### config.mk
export PLATFORM = ihp-sg13g2
export DESIGN_NAME = instruction_fetch_flat
export DESIGN_NICKNAME = d
export VERILOG_FILES = /design/src/rtl/instruction_fetch_if.sv /design/src/rtl/instruction_fetch.sv /design/src/flat_wrapper.sv
export SDC_FILE = /design/constraint.sdc
export NUM_CORES = 1
export LEC_CHECK = 0
export ABC_AREA = 1
export BUFFER_PORTS_ARGS = -buffer_cell sg13g2_buf_2
export CORE_ASPECT_RATIO = 0.6
export CORE_MARGIN = 20
export CORE_UTILIZATION = 45
export DETAILED_ROUTE_END_ITERATION = 7
export PLACE_DENSITY = 0.7
export SLEW_MARGIN = 10
export SYNTH_ARGS = -nofsm -noshare
export SYNTH_HDL_FRONTEND = slang
export SYNTH_SLANG_ARGS = --single-unit
### constraint.sdc
create_clock -name clk -period 3.9 [get_ports clk]
set_input_delay 1.17 -clock clk [delete_from_list [all_inputs] [get_ports clk]]
set_output_delay 1.17 -clock clk [all_outputs]
set_load 0.01 [all_outputs]
### src/rtl/instruction_fetch_if.sv
// Fetch-stage bundle: instruction-memory request/response, the registered
// instruction presented to decode, and the branch/jump resolution returned
// by execute. master = fetch stage, slave = memory/decode/execute side.
//
// Ports:
//   imem_req/imem_addr        read request and word address (fetch -> imem)
//   imem_rdata/imem_valid     instruction word and its valid (imem -> fetch)
//   instr/instr_valid/instr_pc/link_addr   held instruction for decode/execute
//   exec_done/branch/branch_cond/jump/jump_use_reg/reg_target   retirement + resolution
//   fetch_err                 misaligned-target trap flag
interface instruction_fetch_if;
   logic          imem_req;
   logic [31:0]   imem_addr;
   logic [0:31]   imem_rdata;
   logic          imem_valid;
   logic [0:31]   instr;
   logic          instr_valid;
   logic [31:0]   instr_pc;
   logic [31:0]   link_addr;
   logic          exec_done;
   logic          branch;
   logic          branch_cond;
   logic          jump;
   logic          jump_use_reg;
   logic [31:0]   reg_target;
   logic          fetch_err;

   modport master (
      output imem_req, imem_addr,
      input  imem_rdata, imem_valid,
      output instr, instr_valid, instr_pc, link_addr,
      input  exec_done, branch, branch_cond, jump, jump_use_reg, reg_target,
      output fetch_err
   );

   modport slave (
      input  imem_req, imem_addr,
      output imem_rdata, imem_valid,
      input  instr, instr_valid, instr_pc, link_addr,
      output exec_done, branch, branch_cond, jump, jump_use_reg, reg_target,
      input  fetch_err
   );
endinterface

### src/rtl/instruction_fetch.sv
// Purpose: DLX fetch stage; owns the PC, fetches one word at a time, holds it until retired.
// Latency: response -> instr_valid next cycle; exec_done -> new imem_addr next cycle (2-cycle min per instr).
// Backpressure: waits in REQ for imem_valid, waits in HOLD for exec_done; never issues a second request.
//
// Ports: clk, reset (synchronous, active-high); bus = instruction_fetch_if.master
// (memory request/response, held instruction, execute resolution, fetch_err).
// Parameter RESET_PC: PC loaded on reset.
// Optional feature macro FETCH_MISALIGN_TRAP_EN: a misaligned next PC traps into
// ERR (fetch_err=1, fetch stops until reset). Without it the low two PC bits
// are cleared and fetch carries on; fetch_err is tied low.
module instruction_fetch #(
   parameter logic [31:0] RESET_PC = 32'h0000_0000
) (
   input  logic               clk,
   input  logic               reset,
   instruction_fetch_if.master bus
);

   localparam logic [1:0] IDLE = 2'd0;
   localparam logic [1:0] REQ  = 2'd1;
   localparam logic [1:0] HOLD = 2'd2;
`ifdef FETCH_MISALIGN_TRAP_EN
   localparam logic [1:0] ERR  = 2'd3;
`endif

   logic [1:0]  state;
   logic [31:0] pc;
   logic [0:31] instr_q;
   logic [31:0] instr_pc_q;

   logic [31:0] seq_pc;
   logic [31:0] jump_tgt;
   logic [31:0] branch_tgt;
   logic [31:0] next_pc;
   logic [31:0] pc_load;

   // instr uses MSB-first numbering: instr[6:31] is the 26-bit jump offset,
   // instr[16:31] the 16-bit branch offset; both are byte offsets, unshifted.
   assign seq_pc     = instr_pc_q + 32'd4;
   assign jump_tgt   = seq_pc + {{6{instr_q[6]}}, instr_q[6:31]};
   assign branch_tgt = seq_pc + {{16{instr_q[16]}}, instr_q[16:31]};

   // Register jumps beat PC-relative jumps, which beat taken branches.
   always_comb begin
      next_pc = seq_pc;
      if (bus.jump && bus.jump_use_reg)
         next_pc = bus.reg_target;
      else if (bus.jump)
         next_pc = jump_tgt;
      else if (bus.branch && bus.branch_cond)
         next_pc = branch_tgt;
   end

`ifdef FETCH_MISALIGN_TRAP_EN
   // Keep the offending target visible on imem_addr while trapped.
   assign pc_load = next_pc;
`else
   assign pc_load = next_pc & 32'hFFFF_FFFC;
`endif

   always_ff @(posedge clk) begin
      if (reset) begin
         state      <= IDLE;
         pc         <= RESET_PC;
         instr_q    <= '0;
         instr_pc_q <= '0;
      end else begin
         case (state)
            IDLE: state <= REQ;
            REQ: begin
               if (bus.imem_valid) begin
                  instr_q    <= bus.imem_rdata;
                  instr_pc_q <= pc;
                  state      <= HOLD;
               end
            end
            HOLD: begin
               if (bus.exec_done) begin
                  pc <= pc_load;
`ifdef FETCH_MISALIGN_TRAP_EN
                  state <= (next_pc[1:0] != 2'b00) ? ERR : REQ;
`else
                  state <= REQ;
`endif
               end
            end
`ifdef FETCH_MISALIGN_TRAP_EN
            ERR: state <= ERR;
`endif
            default: state <= IDLE;
         endcase
      end
   end

   assign bus.imem_req    = (state == REQ);
   assign bus.imem_addr   = pc;
   assign bus.instr       = instr_q;
   assign bus.instr_valid = (state == HOLD);
   assign bus.instr_pc    = instr_pc_q;
   assign bus.link_addr   = instr_pc_q + 32'd4;
`ifdef FETCH_MISALIGN_TRAP_EN
   assign bus.fetch_err   = (state == ERR);
`else
   assign bus.fetch_err   = 1'b0;
`endif

endmodule

### src/flat_wrapper.sv
// flat-port wrapper written by rule: the top's interface ports become plain ports
module instruction_fetch_flat 
#(
   parameter logic [31:0] RESET_PC = 32'h0000_0000
)
  (clk, reset, bus_imem_req, bus_imem_addr, bus_imem_rdata, bus_imem_valid, bus_instr, bus_instr_valid, bus_instr_pc, bus_link_addr, bus_exec_done, bus_branch, bus_branch_cond, bus_jump, bus_jump_use_reg, bus_reg_target, bus_fetch_err);
  instruction_fetch_if bus_i ();
  input  logic clk;
  input  logic reset;
  output wire logic [$bits(bus_i.imem_req)-1:0] bus_imem_req;
  output wire logic [$bits(bus_i.imem_addr)-1:0] bus_imem_addr;
  input wire logic [$bits(bus_i.imem_rdata)-1:0] bus_imem_rdata;
  input wire logic [$bits(bus_i.imem_valid)-1:0] bus_imem_valid;
  output wire logic [$bits(bus_i.instr)-1:0] bus_instr;
  output wire logic [$bits(bus_i.instr_valid)-1:0] bus_instr_valid;
  output wire logic [$bits(bus_i.instr_pc)-1:0] bus_instr_pc;
  output wire logic [$bits(bus_i.link_addr)-1:0] bus_link_addr;
  input wire logic [$bits(bus_i.exec_done)-1:0] bus_exec_done;
  input wire logic [$bits(bus_i.branch)-1:0] bus_branch;
  input wire logic [$bits(bus_i.branch_cond)-1:0] bus_branch_cond;
  input wire logic [$bits(bus_i.jump)-1:0] bus_jump;
  input wire logic [$bits(bus_i.jump_use_reg)-1:0] bus_jump_use_reg;
  input wire logic [$bits(bus_i.reg_target)-1:0] bus_reg_target;
  output wire logic [$bits(bus_i.fetch_err)-1:0] bus_fetch_err;
  assign bus_imem_req = bus_i.imem_req;
  assign bus_imem_addr = bus_i.imem_addr;
  assign bus_i.imem_rdata = bus_imem_rdata;
  assign bus_i.imem_valid = bus_imem_valid;
  assign bus_instr = bus_i.instr;
  assign bus_instr_valid = bus_i.instr_valid;
  assign bus_instr_pc = bus_i.instr_pc;
  assign bus_link_addr = bus_i.link_addr;
  assign bus_i.exec_done = bus_exec_done;
  assign bus_i.branch = bus_branch;
  assign bus_i.branch_cond = bus_branch_cond;
  assign bus_i.jump = bus_jump;
  assign bus_i.jump_use_reg = bus_jump_use_reg;
  assign bus_i.reg_target = bus_reg_target;
  assign bus_fetch_err = bus_i.fetch_err;
  instruction_fetch #(.RESET_PC(RESET_PC)) u_core (.clk(clk), .reset(reset), .bus(bus_i));
endmodule
* Word level (Yosys, flattened, before mapping)
Index checks and enable logic that the tools add are counted.
W data, S select, Z words.
** Storage, ports and cells
- Output and inout port bits :: 131
- Register bits :: 94
- Input bits :: 72
- Word-level logic and storage cells :: 23
** Cells by class
- Reduce and logical (&&, ||, !) cells :: 6
- $add $sub $neg :: 3
- Equal/unequal tests :: 4
- Multiplexer cells :: 6
** Operators by type and width (count)
- $mux W32 :: 3
- $add A32 B32 Y32 :: 2
- $add A32 B3 Y32 const B :: 1
- $pmux W2 S3 :: 1
- $reduce_and A2 Y1 :: 3
- $mux W2 :: 2
- $ne A2 B1 Y1 const B :: 2
- $eq A2 B1 Y1 const B :: 1
- $eq A2 B2 Y1 const B :: 1
- $logic_and A1 B1 Y1 :: 2
- $logic_not A2 Y1 :: 1

* Logic depth before layout (Yosys ltp)
Gate-level depths: netlist of run 1.
- Depth in word-level cells :: 5
- Mapped depth :: 39
- Mapped depth without buffers :: 38

* Worst setup path after synthesis of run 1
OpenSTA, ideal clock, no wires.
- Kind :: register -> output
- From :: reg u_core.instr_pc_q[2], in the netlist u_core.bus.instr_pc[2]
- To :: out bus_link_addr[31]
- Arrival :: 2.353 ns
- Cell stages (with the launch flop) :: 20
- Buffers on the path :: 1
- Data required time :: 2.730 ns
- Path slack :: 0.377 ns
- Cell sequence :: dfrbpq_1 buf_8 nand3_1 nor2_2 nand3_1 nor2_2 nand2_2 nor2_2 nand3_1 nor2_2 nand3_1 nor2_2 nand4_1 nor4_2 nand4_1 nor2_1 nand3_1 nor2_1 nand2_1 xnor2_1
** Between the ends
- Word-level cells in the longest chain between the ends :: 1
** Ends and longest elaborated chain
- start: declaration :: RTL line instruction_fetch.sv:29 : logic [31:0] instr_pc_q;
- start signal: assignment :: RTL line instruction_fetch.sv:73 : instr_pc_q <= pc;
- $add A32 B3 Y32 :: RTL line instruction_fetch.sv:100 : assign bus.link_addr = instr_pc_q + 32'd4;
- end: declaration :: RTL line flat_wrapper.sv:17 : output wire logic [$bits(bus_i.link_addr)-1:0] bus_link_addr;
No other way between the ends.

* Worst setup path after layout of run 1
- From :: reg u_core.instr_pc_q[3], in the netlist u_core.bus.instr_pc[3]
- To :: reg u_core.pc[16], in the netlist u_core.bus.imem_addr[16]
** Between the ends
- Word-level cells in the longest chain between the ends :: 5
- Elaborated cells between the ends (all ways) :: 6
- Classes of those cells :: add/sub: 3; mux: 3
** Ends and longest elaborated chain
- $add A32 B3 Y32 * :: RTL line instruction_fetch.sv:39 : assign seq_pc = instr_pc_q + 32'd4;
- $add A32 B32 Y32 :: RTL line instruction_fetch.sv:41 : assign branch_tgt = seq_pc + {{16{instr_q[16]}}, instr_q[16:31]};
- $mux W32 :: RTL line instruction_fetch.sv:50 : else if (bus.branch && bus.branch_cond)
- $mux W32 * :: RTL line instruction_fetch.sv:48 : else if (bus.jump)
- $mux W32 * :: RTL line instruction_fetch.sv:46 : if (bus.jump && bus.jump_use_reg)
- end signal: assignment :: RTL line instruction_fetch.sv:79 : pc <= pc_load;
- end: declaration :: RTL line instruction_fetch.sv:27 : logic [31:0] pc;
Mark *: on every way between the ends. The rest lies on a longest branch, timed or not.
A chain may end at the register's enable or synchronous reset.

==> impl_results.md, run 1 <==
- Status: finished, violations left
- Failing checks: max-fanout violations, negative setup slack
- CTS Buf Count: 17
- Core Box Area: 26520 µm²
- Setup_tns: -1.285 ns
- Clock share of power: 33.7%
- Crit-path slowest cell: dfrbpq_1
- Switching share of total power: 21.65%
- Slew Viols, Final: 0
- WL per Instance: 24.29 µm
- Row count: 33
- Layout cell share with drive strength beyond 1: 21.90%
- Lkg Pwr: 702.0 nW
- Post-Synthesis Cells: 1003
- # Taps: 0
- Synthesized area per cell: 12.23 µm²
- Drt initial violations: 421
- Arr. time, crit path: 4.35 ns
- Seq/Total Area, Yosys: 37.53%
- Reg clk slew, reported paths: 0.03 ns
- Worst setup SP type: register
- Crit Path Class: reg -> reg
- Power Density: 162.8 nW/µm²
- Global-route wire length before repair: 52.58 mm
- Antenna violation net count after detailed routing: 0
- Max VDD drop: 3819 µV
- Synthesized area: 12270 µm²
- Worst skew pair latency: 0.30 ns
- Setup crit end kind: register
- Crit Path Max Fanout: 5
- Die Wd: 253.2 µm
- Clock tree buffer depth: 2
- DIE AREA: 42510 µm²
- WL Metal2: 17.46 mm
- Pre-CTS setup slack: 0.01847 ns
- Net Switching: 0.0005945 W
- Number of global-route vias before repair: 7809
- Gpl congestion: 0.5649
- Layout overhead on the synthesized area: 37.44%
- Internal: 0.002151 W
- Post-synthesis cell type count: 30
- Initial Util: 46.26%
- Number of top-level pins: 203
- Comb pwr share: 15.6%
- CTS tree: built
- Via count: 7939
- Drt drc: 0
- Critical Path Max Stage Delay: 0.18 ns
- WL final: 35.49 mm
- Port buffer count: 193
- DP HPWL: 27.24 mm
- Final Hold Fails: 0
- Top cell by count, worst path: buf_1
- Maxcap violations: 0
- Hold crit path type: reg -> reg
- Synth Warn #: 1
- Initial antenna violation count: 0
- Setup-failing EPs final: 12
- Post-Place Cell Area: 14860 µm²
- Fin worst setup slack: -0.2789 ns
- H-Tree Depth: 4
- Total grt overflow: 0
- Worst Tran Pin Value: 0.3659 ns
- Sequential Power Share: 50.8%
- Largest net degree at the start of global routing: 17
- Root buffer cell: buf_8
- Unrepaired setup endpoints after global routing: true
- Tmin final: 4.179 ns
- Fin crit share: 107.2%
- Slew headroom: 85.41%
- CTS Sinks: 94
- ANT cells: 0
- Length of routed Metal3 wiring: 16.69 mm
- Setup Skew: 0.005108 ns
- Final instance area: 16860 µm²
- Fmax: 239.3 MHz
- Nets: 1533
- Vias/cell: 5.434
- First-pass iteration count of the detailed router: 5
- Critical Path RT: 4.07 ns
- All-Layer GR Usage: 10.73%
- Max-fanout violation count: 1
- DIE HEIGHT: 167.9 µm
- Metal4 WL: 1.273 mm
- Number of synthesized register bits: 94
-- cells in the final DEF (no fill, tap or decap), drive strengths merged, types with 3 or more instances in the layout --
| master | count |
|---|---|
| a21o | 3 |
| nand2 | 183 |
| nor2b | 11 |
| o21ai | 107 |
| tiehi | 94 |
| and2 | 4 |
| xor2 | 5 |
| nor3 | 4 |
| nor2 | 94 |
| a22oi | 6 |
| nand2b | 36 |
| dfrbpq | 94 |
| nand4 | 5 |
| a21oi | 148 |
| xnor2 | 38 |
| tielo | 7 |
| a221oi | 4 |
| buf | 413 |
| nand3b | 5 |
| inv | 132 |
| nand3 | 66 |
-- metal layers --
metal   track usage (%)  vias to the layer above  part of all wire [%]
Metal4          0.07240                       12                   3.6
Metal2            25.10                     3561                    49
Metal3            18.44                      231                    47
Metal1                -                     4135                     -
Metal5                0                        -                  0.19
-- layout make-up --
class                           instances  area [µm²]
Timing Repair Buffer                  396        3358
Multi-Input combinational cell        721        6666
Sequential cell                        94        4605
Fill cell                            1440        9660
Inverter                              130       742.1
Clock buffer                           17       749.3
Tie cell                              101       733.0
Clock inverter                          2       10.89
-- synthesized netlist by cell type, drive strengths merged --
cell      n  area [µm²]
nand2   183        1422
a21oi   148        1348
inv     130       714.9
o21ai   107       970.7
dfrbpq   94        4605
nor2     94       725.8
nand3    66       598.8
buf      56       428.2
xnor2    38       551.6
nand2b   36       332.0
nor2b    11       99.79
a22oi     6       65.09
nand3b    5       63.50
nand4     5       54.43
xor2      5       72.58
a221oi    4       58.06
and2      4       36.29
nor3      4       36.29
a21o      3       38.10
nor4      1       21.77
or3       1       12.70
tiehi     1       7.258
tielo     1       7.258
-- cell families (layout without fill, tap and decap cells) --
| kind of cell | count (synthesis) | in the layout | share of synthesized area [%] |
|---|---|---|---|
| and+or+nand+nor | 410 | 410 | 27.74 |
| AOI/OAI and AO/OA | 268 | 268 | 20.21 |
| buffers and inverters | 186 | 545 | 9.316 |
| DFF | 94 | 94 | 37.53 |
| xor gates and xnor gates | 43 | 43 | 5.087 |
| other | 2 | 101 | 0.1183 |
-- worst max-delay path: cells and delay by family (launching register included) --
family	cells	cell delay [ns]
XOR/XNOR	1	0.10
AO/OA/AOI/OAI	1	0.10
flip-flops	1	0.18
buffers and inverters	32	2.26
AND/OR/NAND/NOR	17	1.43
-- power groups by stage --
stage / registers [W] / logic [W] / clock network [W]
finish: 0.00139 / 0.000427 / 0.000925
global route: 0.00140 / 0.000473 / 0.000973
CTS: 0.00139 / 0.000402 / 0.000939
detailed placement: 0.00141 / 0.000390 / 0
global placement: 0.00140 / 0.000383 / 0
floorplan: 0.00141 / 0.000236 / 0
-- sequential cells by signal, indices dropped and copies added, names as in the netlist --
name                  cells
u_core.bus.instr         32
u_core.state              2
u_core.bus.imem_addr     30
u_core.bus.instr_pc      30
-- timing repair --
action                                  CTS  global route
hold buffers                              0             0
endpoints found under the setup margin    6            25
gates resized for setup                  26            49
setup buffers                            91            85
pin swaps                                18            43
-- path summary, 6_finish.rpt --
kind                          start                        to  slack [ns]  cells after the start
max          u_core.bus.instr_pc[3]  u_core.bus.imem_addr[16]       -0.28                     51
min             u_core.bus.instr[5]       u_core.bus.instr[5]        0.28                      2
max reg2reg  u_core.bus.instr_pc[3]  u_core.bus.imem_addr[16]       -0.28                     51
min reg2reg     u_core.bus.instr[5]       u_core.bus.instr[5]        0.28                      2
-- through the flow --
step / hold WS [ns] / power, W / utilization (%) / instances
after floorplan: 0.2906 / 0.001646 / - / 1102
after global placement: 0.2755 / 0.001788 / 56.02 / 1314
after detailed placement: 0.2792 / 0.001795 / 56.02 / 1314
after CTS: 0.2876 / 0.002734 / 61.80 / 1424
after global routing: 0.3023 / 0.002845 / 63.58 / 1461
final: 0.2830 / 0.002746 / 63.58 / 1461
Power figures use the tool's default switching activity.
==> inputs of run 2 (changes only) <==
--- a/config.mk
+++ b/config.mk
@@ -5,13 +5,12 @@
 export SDC_FILE = /design/constraint.sdc
 export NUM_CORES = 1
 export LEC_CHECK = 0
-export ABC_AREA = 1
 export BUFFER_PORTS_ARGS = -buffer_cell sg13g2_buf_2
 export CORE_ASPECT_RATIO = 0.6
 export CORE_MARGIN = 20
 export CORE_UTILIZATION = 45
 export DETAILED_ROUTE_END_ITERATION = 7
-export PLACE_DENSITY = 0.7
+export PLACE_DENSITY = 0.69
 export SLEW_MARGIN = 10
 export SYNTH_ARGS = -nofsm -noshare
 export SYNTH_HDL_FRONTEND = slang
==> run 2 against run 1 <==
Effect of this change:
- the run ends with max-fanout violations unresolved
- flip-flop and latch count unchanged
- utilization decreased by 6.3 points
- fmax increased by 19%
- clock power about the same
- final area decreased by 2.7%
==> impl_results.md, run 2 <==
- Status: finished, violations left
- Failing checks: max-fanout violations
- CTS Sinks: 94 (unchanged)
- Most frequent cells in the layout: buf_2 (194), nand2_1 (188), a21oi_1 (133)
- Worst Tran Pin Value: 0.3686 ns (+0.002707 ns)
- Layout overhead on the synthesized area: 22.12%
- Crit Path Max Fanout: 8 (+3)
- Top post-synthesis cells by count: nand2_1 (188), a21oi_1 (133), nor2_1 (95)
- Maxcap violations: 0 (unchanged)
- Vias/cell: 5.776 (+6.3%)
- Row count: 34 (+3.0%)
- Die Wd: 263.1 µm (+3.9%)
- Slew Viols, Final: 0 (unchanged)
- Reg clk slew, reported paths: 0.03 ns (about the same)
- Setup-failing EPs final: 0 (-12)
- Synth Warn #: 1 (unchanged)
- Crit Path Class: reg -> out
- WL final: 36.62 mm (+3.2%)
- FF-to-FF setup slack: 0.52 ns (+0.80 ns)
- Hold Startpoint: u_core.bus.instr[4]
- Max-fanout violation count: 1 (unchanged)
- Root buffer cell: buf_8
- Worst setup SP type: register
- Sequential Power Share: 54.6% (+3.8 points)
- DIE HEIGHT: 173.8 µm (+3.5%)
- Post-synthesis cell type count: 37 (+23%)
- Largest area contributor in the netlist: dfrbpq_1
- Seq. cell area: 4605 µm² (unchanged)
- Synthesized area per cell: 12.91 µm² (+5.5%)
- CTS tree: built
- CTS Buf Count: 17 (unchanged)
- Gr busiest metal: Metal2
- Clock share of power: 37.3% (+3.6 points)
- Reg-to-reg startpoint: u_core.bus.instr_pc[4]
- Worst skew pair latency: 0.30 ns (about the same)
- DIE AREA: 45730 µm² (+7.6%)
- Setup Skew: 0.005100 ns (-0.000008350 ns)
- Tmin final: 3.501 ns (-0.6775 ns)
- Unrepaired setup endpoints after global routing: false
- Lkg Pwr: 823.3 nW (+17%)
- Fin worst setup slack: 0.3986 ns (+0.6775 ns)
- Antenna violation net count after detailed routing: 0 (unchanged)
- Metal2 usage: 23.40% (-1.7 points)
- # Taps: 0 (unchanged)
- Top cell type's share of synthesized area: 34.28% (-3.3 points)
- Setup crit end kind: output port
- Setup_tns: 0 ns (+1.285 ns)
- H-Tree Depth: 4 (unchanged)
- Final Hold Fails: 0 (unchanged)
- Post-Synthesis Cells: 1041 (+3.8%)
- Total grt overflow: 0 (unchanged)
- Port buffer count: 193 (unchanged)
- Number of top-level pins: 203 (unchanged)
- Arr. time, crit path: 2.33 ns (-2.02 ns)
- Slew headroom: 85.30% (-0.11 points)
- Net Switching: 0.0004501 W (-24%)
- Switching share of total power: 18.15% (-3.5 points)
- Initial Util: 46.94% (+0.68 points)
- Via count: 7671 (-3.4%)
- Gpl congestion: 0.5416 (-4.1%)
- Max VDD drop: 14200 µV (+270%)
- Drt drc: 0 (unchanged)
- Comb pwr share: 8.1% (-7.5 points)
- Nets: 1400 (-8.7%)
- Fmax: 285.6 MHz (+19%)
- Commonest non-fill, non-tap cell in the layout: buf_2
- Most common cell in the synthesized netlist: nand2_1
- Number of global-route vias before repair: 8009 (+2.6%)
- Post-CTS Hold Buffers: 0 (unchanged)
- Largest register FFs: 32 (unchanged)
- GR Metal3 Demand/Resource: 18.84% (+0.40 points)
- DP HPWL: 30.16 mm (+11%)
- Largest net degree at the start of global routing: 17 (unchanged)
- Fin crit share: 89.78% (-17 points)
- Core Box Area: 28620 µm² (+7.9%)
- Layout cell share with drive strength beyond 1: 16.79% (-5.1 points)
- Global-route wire length before repair: 56.01 mm (+6.5%)
- Top cells by area, synth: dfrbpq_1 (34%), nand2_1 (10%), a21oi_1 (9.0%), xnor2_1 (7.9%), nor2_1 (5.1%)
- ANT cells: 0 (unchanged)
- Power, Total: 0.002480 W (-9.7%)
- Clock tree buffer depth: 2 (unchanged)
- Power Density: 151.1 nW/µm² (-7.2%)
- Internal: 0.002029 W (-5.7%)
- Hold crit path type: reg -> reg
- Multi-input gate area: 7715 µm² (+16%)
- Min Hold Slack: 0.2979 ns (+0.01492 ns)
- WL per Instance: 27.58 µm (+14%)
- Initial antenna violation count: 0 (unchanged)
- Top_reg_cell synth: dfrbpq_1
- Drt initial violations: 307 (-27%)
- All-Layer GR Usage: 10.46% (-0.27 points)
- Global Route Metal4 Usage: 0% (-0.072 points)
- Synthesized area: 13440 µm² (+9.5%)
- Number of synthesized register bits: 94 (unchanged)
- Critical Path RT: 2.73 ns (-1.34 ns)
- First-pass iteration count of the detailed router: 4 (-1)
- CP startpoint: u_core.bus.instr_pc[4]
- Fillers: 1700 (+18%)
- Seq/Total Area, Yosys: 34.28% (-3.3 points)
- Pre-CTS setup slack: 0.4804 ns (+0.4620 ns)
run 2: worst paths after layout:
check	end	cells after the start
max reg2reg	u_core.bus.imem_addr[27]	14
min reg2reg	u_core.bus.instr[4]	2
max	bus_link_addr[30]	9
min	u_core.bus.instr[4]	2
run 2: critical path: stages (launching register included):
cell and delay, ns:
dfrbpq_1 0.28, nand3_1 0.27, nor3_2 0.18, and3_1 0.18, nand3_1 0.24, nor4_2 0.29
nand3_1 0.15, xor2_1 0.16, inv_1 0.15, buf_2 0.13
run 2: power groups by stage:
| stage | clock network (W) | logic (W) | registers [W] |
|---|---|---|---|
| 2_1_floorplan | 0 | 0.000118 | 0.00136 |
| 3_3_place_gp | 0 | 0.000196 | 0.00137 |
| 3_5_place_dp | 0 | 0.000198 | 0.00137 |
| 4_1_cts | 0.000942 | 0.000199 | 0.00135 |
| 5_1_grt | 0.000978 | 0.000226 | 0.00136 |
| 6_report | 0.000924 | 0.000201 | 0.00135 |
run 2: metrics by stage:
step / area (µm²) / util [%] / instances
2_1_floorplan: 14150 / - / 1140
6_report: 16410 / 57.32 / 1328
4_1_cts: 16400 / 57.28 / 1328
5_1_grt: 16410 / 57.32 / 1328
3_5_place_dp: 15640 / 54.63 / 1309
3_3_place_gp: 15640 / 54.63 / 1309
run 2: metal layers:
| metal | vias to the layer above | routed length (µm) |
|---|---|---|
| Metal1 | 4010 | - |
| Metal2 | 3501 | 17690 |
| Metal3 | 160 | 18100 |
| Metal4 | 0 | 831 |
| Metal5 | - | 0 |
run 2: cells by family (layout without fill, tap and decap cells):
family | count (synthesis) | count (layout) | share of synthesized area, %
and+or+nand+nor | 454 | 454 | 28.72
AOI/OAI and AO/OA | 236 | 236 | 17.00
buffers and inverters | 150 | 338 | 8.278
xor gates and xnor gates | 95 | 95 | 10.26
DFF | 94 | 94 | 34.28
muxes | 10 | 10 | 1.350
other | 2 | 101 | 0.1080
run 2: area by class of cell:
cell class                 instances  share of cell area (%)
clock buffer                      17                   4.567
clock inverter                     2                 0.06635
timing repair buffer             278                   14.44
inverter                          41                   1.371
sequential                        94                   28.07
tie                              101                   4.468
multi-input combinational        795                   47.02
run 2: what timing repair did:
item | 4_1_cts | 5_1_grt
setup endpoints to repair | 0 | 2
gates resized for setup | 0 | 1
setup buffers | 0 | 0
==> inputs of run 3 (changes only) <==
--- a/config.mk
+++ b/config.mk
@@ -11,6 +11,7 @@
 export CORE_UTILIZATION = 45
 export DETAILED_ROUTE_END_ITERATION = 7
 export PLACE_DENSITY = 0.69
+export REMOVE_ABC_BUFFERS = 1
 export SLEW_MARGIN = 10
 export SYNTH_ARGS = -nofsm -noshare
 export SYNTH_HDL_FRONTEND = slang
==> run 3 against run 2 <==
Effect of this change:
- the flow still finishes with violations (max-fanout violations)
- clock power is 1% higher
- fmax is 3.9% lower
- total power is 0.42% higher
- wire length is 2.0% lower
- non-clock buffer count is 3 lower
- final area is 0.21% lower
- cell count is 0.23% lower
- sequential share of layout area is 0.059 points higher
- first-iteration DRC count is 8.8% higher
- global-route usage is 0.19 points lower
- combinational power hardly changed
- largest power group unchanged
- highest routed layer unchanged
==> impl_results.md, run 3 (synthesis results as in run 2) <==
- DIE HEIGHT: 173.8 µm (unchanged)
- Setup Skew: 0.007954 ns (+0.002854 ns)
- Tmin final: 3.643 ns (+0.1417 ns)
- CTS Sinks: 94 (unchanged)
- Drt drc: 0 (unchanged)
- Slew headroom: 83.63% (-1.7 points)
- CTS Buf Count: 17 (unchanged)
- Root buffer cell: buf_8
- DIE AREA: 45730 µm² (unchanged)
- Reg clk slew, reported paths: 0.03 ns (about the same)
- Setup crit end kind: output port
- Final Hold Fails: 0 (unchanged)
- DP HPWL: 29.50 mm (-2.2%)
- Final instance area: 16370 µm² (-0.21%)
- Commonest non-fill, non-tap cell in the layout: buf_2
- Clock tree buffer depth: 2 (unchanged)
- Critical Path Max Stage Delay: 0.26 ns (-0.03 ns)
- Failing checks: max-fanout violations
- Core Box Area: 28620 µm² (unchanged)
- Worst setup SP type: register
- Nets: 1397 (-0.21%)
- Die Wd: 263.1 µm (unchanged)
- Port buffer count: 193 (unchanged)
- # Taps: 0 (unchanged)
- FF-to-FF setup slack: 0.52 ns (about the same)
- Vias/cell: 5.759 (-0.30%)
- Initial antenna violation count: 0 (unchanged)
- WHS Endpoint: u_core.bus.instr[0]
- Layout overhead on the synthesized area: 21.86%
- Power Density: 152.1 nW/µm² (+0.63%)
- Number of top-level pins: 203 (unchanged)
- Worst skew pair latency: 0.30 ns (about the same)
- Power, Total: 0.002490 W (+0.42%)
- Hold Startpoint: u_core.bus.instr[0]
- Global-route wire length before repair: 54.53 mm (-2.6%)
- WL Metal2: 17.02 mm (-3.8%)
- Min Hold Slack: 0.2952 ns (-0.002624 ns)
- Status: finished, violations left
- Number of global-route vias before repair: 7848 (-2.0%)
- Worst-path cell chain: buf_1 > and4_1 > and3_1 > and3_1 > nand3_1 > nor4_1 > buf_1 > nand3_1 > xor2_1 > inv_1 > buf_2
- Hold crit path type: reg -> reg
- Post-Place Cell Area: 15610 µm² (-0.15%)
- Worst r2r path cells: 14 (unchanged)
- Arr. time, crit path: 2.47 ns (+0.14 ns)
- Max-fanout violation count: 1 (unchanged)
- Fmax: 274.5 MHz (-3.9%)
- Gpl congestion: 0.5348 (-1.3%)
- CP delay by family, top: simple AND/OR/NAND/NOR gates
- WL per Instance: 27.08 µm (-1.8%)
- Largest net degree at the start of global routing: 17 (unchanged)
- Initial Util: 46.94% (unchanged)
- Setup bufs post-CTS: 0 (unchanged)
- Drt initial violations: 334 (+8.8%)
- Max VDD drop: 2655 µV (-81%)
- Largest register FFs: 32 (unchanged)
- Maxcap violations: 0 (unchanged)
- WHS Path Cells: 2 (unchanged)
- Critical path buffers and inverters: 4 (+2)
- CTS tree: built
- Post-CTS Hold Buffers: 0 (unchanged)
- H-Tree Depth: 4 (unchanged)
- Fillers: 1678 (-1.3%)
- Row count: 34 (unchanged)
- Placed insts: 1306 (-0.23%)
- Crit Path Class: reg -> out
- Total grt overflow: 0 (unchanged)
- First-pass iteration count of the detailed router: 4 (unchanged)
- Length of routed Metal3 wiring: 18.03 mm (-0.44%)
- Worst Tran Pin Value: 0.4105 ns (+0.04189 ns)
- Crit Path Max Fanout: 8 (unchanged)
- Crit-path slowest cell: and4_1
- Slew Viols, Final: 0 (unchanged)
- RR Endpoint: u_core.bus.imem_addr[27]
- Antenna violation net count after detailed routing: 0 (unchanged)
- Reg-to-reg startpoint: u_core.bus.instr_pc[4]
- Metal4 WL: 839 µm (+0.96%)
- Highest routed layer: Metal4
- Via count: 7631 (-0.52%)
- Unrepaired setup endpoints after global routing: false
- Post-route insts no fill: 1325 (-0.23%)
- Most frequent cells in the layout: buf_2 (193), nand2_1 (188), a21oi_1 (133)
- Lkg Pwr: 831.1 nW (+0.95%)
- All-Layer GR Usage: 10.26% (-0.19 points)
- Post-cts resize count: 0 (unchanged)
- WL final: 35.88 mm (-2.0%)
- Layout cell share with drive strength beyond 1: 16.68% (-0.11 points)
- Setup_tns: 0 ns (unchanged)
- ANT cells: 0 (unchanged)
- Fin crit share: 93.41% (+3.6 points)
- Critical Path RT: 2.73 ns (about the same)
- Setup-failing EPs final: 0 (unchanged)
## run 3: changes by cell type in the layout (fill, tap and decap cells not counted), sizes merged
cell | before | now
buf | 295 | 292
## run 3: through the flow
step           util (%)  worst slack, ns
6_report          57.20           0.2569
3_3_place_gp      54.54           0.6244
5_1_grt           57.20           0.1403
3_5_place_dp      54.54           0.5796
2_1_floorplan         -           0.9382
4_1_cts           57.20           0.3101
## run 3: layout make-up
type	count	area (µm²)	area share [%]
Clock buffer	17	749.3	4.577
Clock inverter	2	10.89	0.06649
Inverter	41	225.0	1.374
Multi-Input combinational cell	795	7704	47.05
Sequential cell	94	4605	28.13
Tie cell	101	733.0	4.477
Timing Repair Buffer	275	2346	14.33
## run 3: how the worst max path moves through the flow
stage                            startpoint                       end  slack, ns  depth (start not counted)
finish              u_core.bus.instr_pc[12]         bus_link_addr[30]       0.26                         11
global route         u_core.bus.instr_pc[4]         bus_link_addr[29]       0.14                          9
CTS                 u_core.bus.instr_pc[12]         bus_link_addr[29]       0.31                         10
detailed placement   u_core.bus.instr_pc[4]  u_core.bus.imem_addr[27]       0.58                         14
global placement     u_core.bus.instr_pc[4]  u_core.bus.imem_addr[27]       0.62                         14
floorplan            u_core.bus.instr_pc[8]         bus_link_addr[30]       0.94                          8
## run 3: routing by layer
| layer | up-vias | track usage (%) |
|---|---|---|
| Metal1 | 4005 | - |
| Metal5 | - | 0 |
| Metal2 | 3465 | 22.82 |
| Metal3 | 161 | 18.55 |
| Metal4 | 0 | 0.06620 |
## run 3: tightest hold or removal path, delay by kind of cell (launching register included)
family	cells	cell delay, ns
AO/OA/AOI/OAI	1	0.05
AND/OR/NAND/NOR	1	0.03
flip-flops	1	0.17
## run 3: power breakdown
group | total, W | internal [W] | switching [W]
registers | 0.00135 | 0.00134 | 0.0000187
clock network | 0.000936 | 0.000616 | 0.000320
logic | 0.000199 | 0.0000775 | 0.000122
